$ cat config.mk
export PLATFORM = ihp-sg13g2
export DESIGN_NAME = baser_257b_scrambled_generator
export DESIGN_NICKNAME = d
export VERILOG_FILES = /design/src/rtl/baser_pkg.sv /design/src/rtl/baser_257b_scrambler.sv /design/src/rtl/baser_257b_scrambled_generator.sv
export SDC_FILE = /design/constraint.sdc
export NUM_CORES = 1
export LEC_CHECK = 0
export BUFFER_PORTS_ARGS = -buffer_cell sg13g2_buf_4
export CORE_ASPECT_RATIO = 1.4
export CORE_MARGIN = 30
export CORE_UTILIZATION = 50
export CTS_CLUSTER_SIZE = 8
export DETAILED_ROUTE_END_ITERATION = 8
export PLACE_DENSITY = 0.72
export REMOVE_ABC_BUFFERS = 1
export SLEW_MARGIN = 20
export SYNTH_ARGS = -nofsm -noshare
export SYNTH_HDL_FRONTEND = slang
export SYNTH_SLANG_ARGS = --single-unit
$ cat constraint.sdc
create_clock -name clk -period 3.5 [get_ports clk]
set_input_delay 0.35 -clock clk [delete_from_list [all_inputs] [get_ports clk]]
set_output_delay 0.35 -clock clk [all_outputs]
set_load 0.02 [all_outputs]
$ cat src/rtl/baser_pkg.sv
// Shared constants and types for the BASE-R 256b/257b transmit path.
package baser_pkg;

  localparam logic [1:0] SH_DATA = 2'b01;
  localparam logic [1:0] SH_CTRL = 2'b10;

  // Error block: type 0x1E followed by eight 7-bit /E/ codes.
  localparam logic [63:0] EBLOCK = {{8{7'h1E}}, 8'h1E};

  localparam int SCR_TAP_A = 38;
  localparam int SCR_TAP_B = 57;

  typedef logic [256:0] block_t;

endpackage

$ cat src/rtl/baser_257b_scrambler.sv
// Self-synchronous x^58 + x^39 + 1 scrambler, 256 payload bits per advance.
module baser_257b_scrambler
  import baser_pkg::*;
#(
  parameter logic [57:0] SCR_SEED   = 58'h3FF_FFFF_FFFF_FFFF,
  parameter bit          BYPASS_SCR = 1'b0
) (
  input  logic         clk,
  input  logic         i_rst,
  input  logic         i_advance,
  input  logic [255:0] i_data,
  output logic [255:0] o_data
);

  logic [57:0]  state_q;
  logic [57:0]  state_d;
  logic [57:0]  walk;
  logic [255:0] scr;

  // Bit-serial walk; the state is fed back with the scrambled bits.
  always_comb begin
    walk = state_q;
    scr  = '0;
    for (int b = 0; b < 256; b++) begin
      scr[b] = i_data[b] ^ walk[SCR_TAP_A] ^ walk[SCR_TAP_B];
      walk   = {walk[56:0], scr[b]};
    end
    state_d = walk;
  end

  assign o_data = BYPASS_SCR ? i_data : scr;

  always_ff @(posedge clk) begin
    if (i_rst) begin
      state_q <= SCR_SEED;
    end else if (i_advance && !BYPASS_SCR) begin
      state_q <= state_d;
    end
  end

endmodule

$ cat src/rtl/baser_257b_scrambled_generator.sv
// Gathers four 66b blocks, transcodes them into one scrambled 257b block and
// presents it on a registered valid/ready output with block/data/ctrl counters.
module baser_257b_scrambled_generator
  import baser_pkg::*;
#(
  parameter int          DATA_WIDTH = 64,
  parameter int          TC_WIDTH   = 257,
  parameter logic [57:0] SCR_SEED   = 58'h3FF_FFFF_FFFF_FFFF,
  parameter bit          BYPASS_SCR = 1'b0
) (
  input  logic                  clk,
  input  logic                  i_rst,
  input  logic [DATA_WIDTH-1:0] i_data,
  input  logic [1:0]            i_sh,
  input  logic                  i_valid,
  output logic                  o_ready,
  output logic [TC_WIDTH-1:0]   o_tx_scrambled,
  output logic                  o_valid,
  input  logic                  i_ready,
  output logic                  o_sh_err,
  output logic [31:0]           o_block_count,
  output logic [31:0]           o_data_count,
  output logic [31:0]           o_ctrl_count
);

  logic [1:0]            idx_q;
  logic [DATA_WIDTH-1:0] slot_q [3];
  logic [2:0]            flag_q;
  block_t                tx_q;
  logic                  valid_q;
  logic                  sh_err_q;
  logic [31:0]           block_count_q;
  logic [31:0]           data_count_q;
  logic [31:0]           ctrl_count_q;

  logic                  word_ok;
  logic                  flag_in;
  logic [DATA_WIDTH-1:0] word_in;
  logic [DATA_WIDTH-1:0] word [4];
  logic [3:0]            flags;
  logic                  all_data;
  logic                  accept;
  logic                  build;
  logic [255:0]          payload_raw;
  logic [255:0]          payload_scr;

  assign word_ok  = (i_sh == SH_DATA) || (i_sh == SH_CTRL);
  assign flag_in  = (i_sh == SH_DATA);
  assign word_in  = word_ok ? i_data : EBLOCK;
  assign o_ready  = (idx_q != 2'd3) || !valid_q || i_ready;
  assign accept   = i_valid && o_ready;
  assign build    = accept && (idx_q == 2'd3);
  assign flags    = {flag_in, flag_q};
  assign all_data = &flags;

  genvar gi;
  generate
    for (gi = 0; gi < 3; gi++) begin : g_slot
      assign word[gi] = slot_q[gi];
      always_ff @(posedge clk) begin
        if (i_rst) begin
          slot_q[gi] <= '0;
          flag_q[gi] <= 1'b0;
        end else if (accept && (idx_q == gi)) begin
          slot_q[gi] <= word_in;
          flag_q[gi] <= flag_in;
        end
      end
    end
  endgenerate
  assign word[3] = word_in;

  // The lowest-indexed control word is squeezed to 60 bits (type nibble + data[63:8]).
  always_comb begin
    payload_raw = {word[3], word[2], word[1], word[0]};
    if (!flags[0]) begin
      payload_raw = {word[3], word[2], word[1], word[0][63:8], word[0][3:0], flags};
    end else if (!flags[1]) begin
      payload_raw = {word[3], word[2], word[1][63:8], word[1][3:0], word[0], flags};
    end else if (!flags[2]) begin
      payload_raw = {word[3], word[2][63:8], word[2][3:0], word[1], word[0], flags};
    end else if (!flags[3]) begin
      payload_raw = {word[3][63:8], word[3][3:0], word[2], word[1], word[0], flags};
    end
  end

  baser_257b_scrambler #(
    .SCR_SEED   (SCR_SEED),
    .BYPASS_SCR (BYPASS_SCR)
  ) u_scrambler (
    .clk       (clk),
    .i_rst     (i_rst),
    .i_advance (build),
    .i_data    (payload_raw),
    .o_data    (payload_scr)
  );

  always_ff @(posedge clk) begin
    if (i_rst) begin
      idx_q         <= 2'd0;
      tx_q          <= '0;
      valid_q       <= 1'b0;
      sh_err_q      <= 1'b0;
      block_count_q <= '0;
      data_count_q  <= '0;
      ctrl_count_q  <= '0;
    end else begin
      sh_err_q <= accept && !word_ok;
      if (accept) begin
        idx_q <= idx_q + 2'd1;
      end
      if (build) begin
        tx_q          <= {payload_scr, all_data};
        valid_q       <= 1'b1;
        block_count_q <= block_count_q + 32'd1;
        if (all_data) begin
          data_count_q <= data_count_q + 32'd1;
        end else begin
          ctrl_count_q <= ctrl_count_q + 32'd1;
        end
      end else if (i_ready) begin
        valid_q <= 1'b0;
      end
    end
  end

  assign o_tx_scrambled = tx_q;
  assign o_valid        = valid_q;
  assign o_sh_err       = sh_err_q;
  assign o_block_count  = block_count_q;
  assign o_data_count   = data_count_q;
  assign o_ctrl_count   = ctrl_count_q;

endmodule

==> flow_summary.yaml, run 1 <==
grt:
  grt_pass1_wl_um: 233000
  grt_pass1_vias: 26755
  grt_use_total: 0.132
  grt_max_degree: 17
  grt-ovfl-total: 0
  antenna_found_initial: 0
worst_setup_path:
  end_kind: "register"
  path_class: "register to register"
  arrival_ns: 3.50
  startpoint_type: "register"
  path_max_fanout: 8
  worstPathRequired_ns: 3.71
timing:
  drv_fanout: 1
  clock_skew_ns: 0.0109
  hold_violations: 0
  slew_violations: 0
  fin_crit_sh: 0.940
  fmax_ghz: 0.304
  tightest_slew_ns: 0.622
  finalSetupViolCount: 0
  relSlewSlack: 0.752
  post-route-min-period_ns: 3.29
  rsz0062_at_grt: "no"
placement:
  port-buffer-count: 425
  hpwl_um: 142000
  dp.cells: 4523
  place_congestion: 0.566
clock_tree:
  clock_latency_ns: 0.35
  postCtsHoldBufs: 0
  clkSinkCount: 610
  root_buffer: "buf_16"
  cts_tree: "done"
  htreeDepth: 4
  cts_setup_buffers: 0
  clk_pin_slew_ns: 0.03
  cts_resized: 0
  cts_buffers: 94
  clk_path_buf_depth: 3
floorplan:
  taps: 0
  start_util: 0.503
  die-area_um2: 163000
  core-area_um2: 117000
  die-height_um: 466
  num_rows: 107
  die_w_um: 350
  io_pins: 426
layout:
  register_area_um2: 29900
  n_antenna_cell: 0
  n_fill_cell: 5891
  final_cells: 4621
  fin_nets: 4689
  fin_util: 0.634
  syn2layout_area_growth_pct: 26.1
  multi_input_area_um2: 26300
  final_layout_size_suffix_gt1_frac: 0.119
synthesis:
  syn_inst: 3412
  ys_seq_area_frac: 0.507
  synth_seq_cells: 610
  synth.area.mux_share: 0.0579
  synth_area_um2: 58900
  yosysWarnings: 1
  synth_compound_area_frac: 0.0760
  synthXorXnorAreaFrac: 0.168
  synthSimpleGateAreaFrac: 0.144
  syn-mean-instance-area_um2: 17.3
  synth_comb_area_leader: "XOR/XNOR gates"
  synth_cell_types: 35
routing:
  route.metal3.wl_um: 73900
  wl_per_cell_um: 36.5
  drt-metal2-wl_um: 80800
  finalWirelength_um: 169000
  vias_per_cell: 5.90
  final_antenna_net_count: 0
  metal4_wirelength_um: 13900
  drcViolationCount: 0
  via_count: 27252
  drt_iter0_markers: 2248
  drt_first_pass_iters: 5
flow_run:
  drv_cap: 0
power:
  power_density_nw_per_um2: 272
  ir_worst_vdd_mv: 7.22
  cellLeakagePower_nw: 3160
status:
  status: "complete, but fails checks"
  violations: "max-fanout violations"
hold_path:
  min_path_type: "input pin to register"
==> where the power goes <==
group / switching, mW / internal, mW / total, mW
Clock: 2.18 / 4.07 / 6.25
Combinational: 2.51 / 1.70 / 4.20
Sequential: 0.138 / 9.60 / 9.74
Total: 4.83 / 15.4 / 20.2
==> worst paths after layout <==
kind / slack [ns] / cells past startpoint / to / startpoint
setup / recovery: 0.21 / 16 / u_scrambler.state_q[0]$_SDFFE_PP1P_ / flag_q[1]$_SDFFE_PP0P_
hold / removal: 0.21 / 3 / slot_q[1][5]$_SDFFCE_PN0P_ / i_data[5]
setup reg to reg: 0.21 / 16 / u_scrambler.state_q[0]$_SDFFE_PP1P_ / flag_q[1]$_SDFFE_PP0P_
hold reg to reg: 0.30 / 2 / o_tx_scrambled[65]$_SDFFE_PP0P_ / o_tx_scrambled[65]$_SDFFE_PP0P_
==> critical path, cell delays in order (launching register included) <==
cell and delay, ns:
dfrbpq_1 0.25, nand2_2 0.11, o21ai_1 0.16, buf_8 0.14, buf_2 0.14, buf_2 0.19, mux2_1 0.21, xor2_1 0.18
xnor2_1 0.17, buf_1 0.14, xnor2_1 0.23, xor2_1 0.36, xnor2_1 0.36, xor2_1 0.23, xnor2_1 0.13, nor2_1 0.07
o21ai_1 0.09
==> Yosys cell counts <==
cell      number  area share
nand3b_1       1     0.00022
or3_1          1     0.00022
buf_1        233       0.029
mux2_2         1     0.00034
a221oi_1       2     0.00049
a21oi_1      156       0.024
nor2b_1        2     0.00031
buf_2         23      0.0035
nor4_1         4     0.00074
and2_1        61      0.0094
a21o_1         4     0.00086
inv_1        100      0.0092
and3_1         8      0.0017
tiehi          1     0.00012
o21ai_1      225       0.035
buf_8          5      0.0020
nor3_1        81       0.012
buf_16         2      0.0015
and4_1         9      0.0022
nand2b_2       1     0.00025
a22oi_1       87       0.016
nor2_2         2     0.00037
nand2_1      440       0.054
xnor2_1      441        0.11
nand4_1       17      0.0031
nand3_1       37      0.0057
mux2_1       187       0.058
nand2b_1       8      0.0012
nor4_2         3      0.0011
dfrbpq_1     610        0.51
buf_4          8      0.0020
nand2_2        2     0.00037
xor2_1       241       0.059
or2_1          2     0.00031
nor2_1       407       0.050
==> cells in the final DEF, fill, tap and decap left out, drive strengths merged, types with 7 or more instances in the layout <==
cell type	synthesis	routed
dfrbpq	610	610
a22oi	87	87
nand2	442	442
o21ai	225	225
tiehi	1	610
and2	61	61
mux2	188	188
xnor2	441	441
and4	9	9
buf	271	871
xor2	241	241
nor3	81	81
nor4	7	7
nand3	37	37
and3	8	8
nand2b	9	9
nor2	409	409
inv	100	100
nand4	17	17
a21oi	156	156
==> stage by stage <==
stage                     hold slack [ns]  setup slack [ns]  TNS [ns]  cell area, um^2  total power [mW]
final                               0.206             0.211         0            74300              20.2
after global routing                0.124            0.0845         0            74300              20.7
after CTS                           0.138             0.318         0            74300              20.1
after detailed placement            0.286            0.0982         0            69900              13.9
after global placement              0.281             0.135         0            69900              13.9
after floorplan                     0.270             -5.90  -1589.74            61100              12.6
==> final cells by class <==
cell class                      count  share of cell area
Timing Repair Buffer              773               0.118
Inverter                          100             0.00732
Clock buffer                       98              0.0598
Multi-Input combinational cell   2430               0.354
Sequential cell                   610               0.402
Tie cell                          610              0.0596
==> state kept, by name, indices dropped and copies added, names as in the netlist <==
signal	count
o_tx_scrambled	257
slot_q	192
u_scrambler.state_q	58
o_block_count	32
o_ctrl_count	32
o_data_count	32
flag_q	3
idx_q	2
o_sh_err	1
o_valid	1
==> cell families (layout without fill, tap and decap cells) <==
kind of cell,Yosys count,after routing
AND/OR/NAND/NOR,1086,1086
XOR/XNOR,682,682
flip-flops,610,610
AO/OA/AOI/OAI,474,474
buffers and inverters,371,971
multiplexers,188,188
other,1,610
==> layer usage <==
metal,global-route usage,part of all wire
Metal4,0.0159,0.082
Metal2,0.320,0.48
Metal3,0.204,0.44
Metal5,0.000461,0.0018
(Power assumes the default switching activity.)
==> run 2, diff against run 1 <==
PLACE_DENSITY = 0.82   (was 0.72)
clock period = 3 ns   (was 3.5 ns; I/O delays follow)
==> flow_summary.yaml, run 2 (synthesis gave the netlist of run 1 again) <==
clock_tree:
  clk_pin_slew_ns: 0.03
  cts_resized: 0
  root_buffer: "buf_16"
  clock_latency_ns: 0.35
  cts_tree: "done"
  htreeDepth: 4
  clk_path_buf_depth: 3
  cts_buffers: 94
  clkSinkCount: 610
routing:
  drt_iter0_markers: 2623
  via_count: 28150
  wl_per_cell_um: 35.6
  drcViolationCount: 0
  finalWirelength_um: 169000
  vias_per_cell: 5.93
  final_antenna_net_count: 0
  drt_first_pass_iters: 5
power:
  power_density_nw_per_um2: 319
  ir_worst_vdd_mv: 8.14
  cellLeakagePower_nw: 3130
  finalPower_mw: 24.1
timing:
  fin_hold_ws_ns: 0.160
  slew_violations: 0
  relSlewSlack: 0.733
  tightest_slew_ns: 0.670
  fmax_ghz: 0.349
  setup_ws_ns: 0.134
  fin_setup_tns_ns: 0
  post-route-min-period_ns: 2.87
  fin_crit_sh: 0.955
  drv_fanout: 1
  hold_violations: 0
  clock_skew_ns: 0.0126
  finalSetupViolCount: 0
  rsz0062_at_grt: "yes"
status:
  status: "complete, but fails checks"
  violations: "max-fanout violations"
layout:
  fin_area_um2: 75500
  largest_reg_flops: 257
  fin_util: 0.644
  syn2layout_area_growth_pct: 28.1
  fin_nets: 4819
  n_antenna_cell: 0
  final_cells: 4751
  layout_common_cells: "610 x dfrbpq_1, 610 x tiehi, 441 x xnor2_1, 440 x nand2_1, 428 x buf_4"
  final_layout_size_suffix_gt1_frac: 0.126
worst_setup_path:
  critPathMaxStageDelay_ns: 0.25
  arrival_ns: 3.08
  cp_common_cell: "xnor2_1"
  end_kind: "register"
  path_class: "register to register"
  critPathSlowestCell: "dfrbpq_1"
  startpoint_type: "register"
  path_max_fanout: 7
  worstPathRequired_ns: 3.21
  worstPathCellList: "nand2_2 -> o21ai_1 -> buf_8 -> buf_8 -> mux2_1 -> xor2_1 -> xnor2_1 -> buf_1 -> xnor2_1 -> buf_2 -> xor2_1 -> xnor2_1 -> buf_1 -> xor2_1 -> xnor2_1 -> nand2_1 -> a21oi_1"
grt:
  grt_max_degree: 17
  grt_use_total: 0.132
  grt_pass1_wl_um: 235000
  grt_pass1_vias: 27132
  grt-ovfl-total: 0
  antenna_found_initial: 0
placement:
  place_congestion: 0.568
  port-buffer-count: 425
  dp.cells: 4637
  place_ws_ns: 0.0105
  post_dp_cell_area_um2: 70900
  hpwl_um: 140000
floorplan:
  die_w_um: 350
  start_util: 0.503
  die-area_um2: 163000
  taps: 0
  core-area_um2: 117000
  io_pins: 426
  die-height_um: 466
  num_rows: 107
flow_run:
  drv_cap: 0
hold_path:
  min_path_type: "input pin to register"
run 2: cell types whose count changed in the layout (fill, tap and decap cells not counted):
cell   change
buf_4      +2
buf_2     +37
buf_8      +9
buf_1     +82
run 2: final timing paths:
check | startpoint | to | slack, ns | depth (start not counted)
max reg2reg | flag_q[1]$_SDFFE_PP0P_ | o_tx_scrambled[230]$_SDFFE_PP0P_ | 0.13 | 17
min | i_data[62] | slot_q[2][62]$_SDFFCE_PN0P_ | 0.16 | 3
min reg2reg | slot_q[0][45]$_SDFFCE_PN0P_ | slot_q[0][45]$_SDFFCE_PN0P_ | 0.30 | 2
max | flag_q[1]$_SDFFE_PP0P_ | o_tx_scrambled[230]$_SDFFE_PP0P_ | 0.13 | 17
run 2: final cells by class:
| class | count | area, um^2 |
|---|---|---|
| Clock buffer | 98 | 4450 |
| Fill cell | 5681 | 41800 |
| Inverter | 100 | 544 |
| Multi-Input combinational cell | 2430 | 26300 |
| Sequential cell | 610 | 29900 |
| Tie cell | 610 | 4430 |
| Timing Repair Buffer | 903 | 9920 |
run 2: timing repair:
| action | CTS | global route |
|---|---|---|
| setup endpoints to repair | 0 | 22 |
| hold buffers | 0 | 0 |
| setup buffers | 0 | 16 |
run 2: critical path: cells and delay by family (launching register included):
family          cells  cell delay [ns]
compound gates      2             0.26
mux                 1             0.20
flops               1             0.25
simple gates        2             0.20
xor+xnor            7             1.12
buf+inv             5             0.71
run 2: power breakdown:
part,total (mW),internal (mW),switching [mW]
Clock,7.28,4.74,2.54
Sequential,11.4,11.2,0.160
Combinational,5.42,2.37,3.05
run 2: per-layer routing:
layer / global-route usage / wire, um
Metal4: 0.0172 / 16000
Metal2: 0.326 / 81400
Metal3: 0.198 / 71200
Metal5: 0.00109 / 459
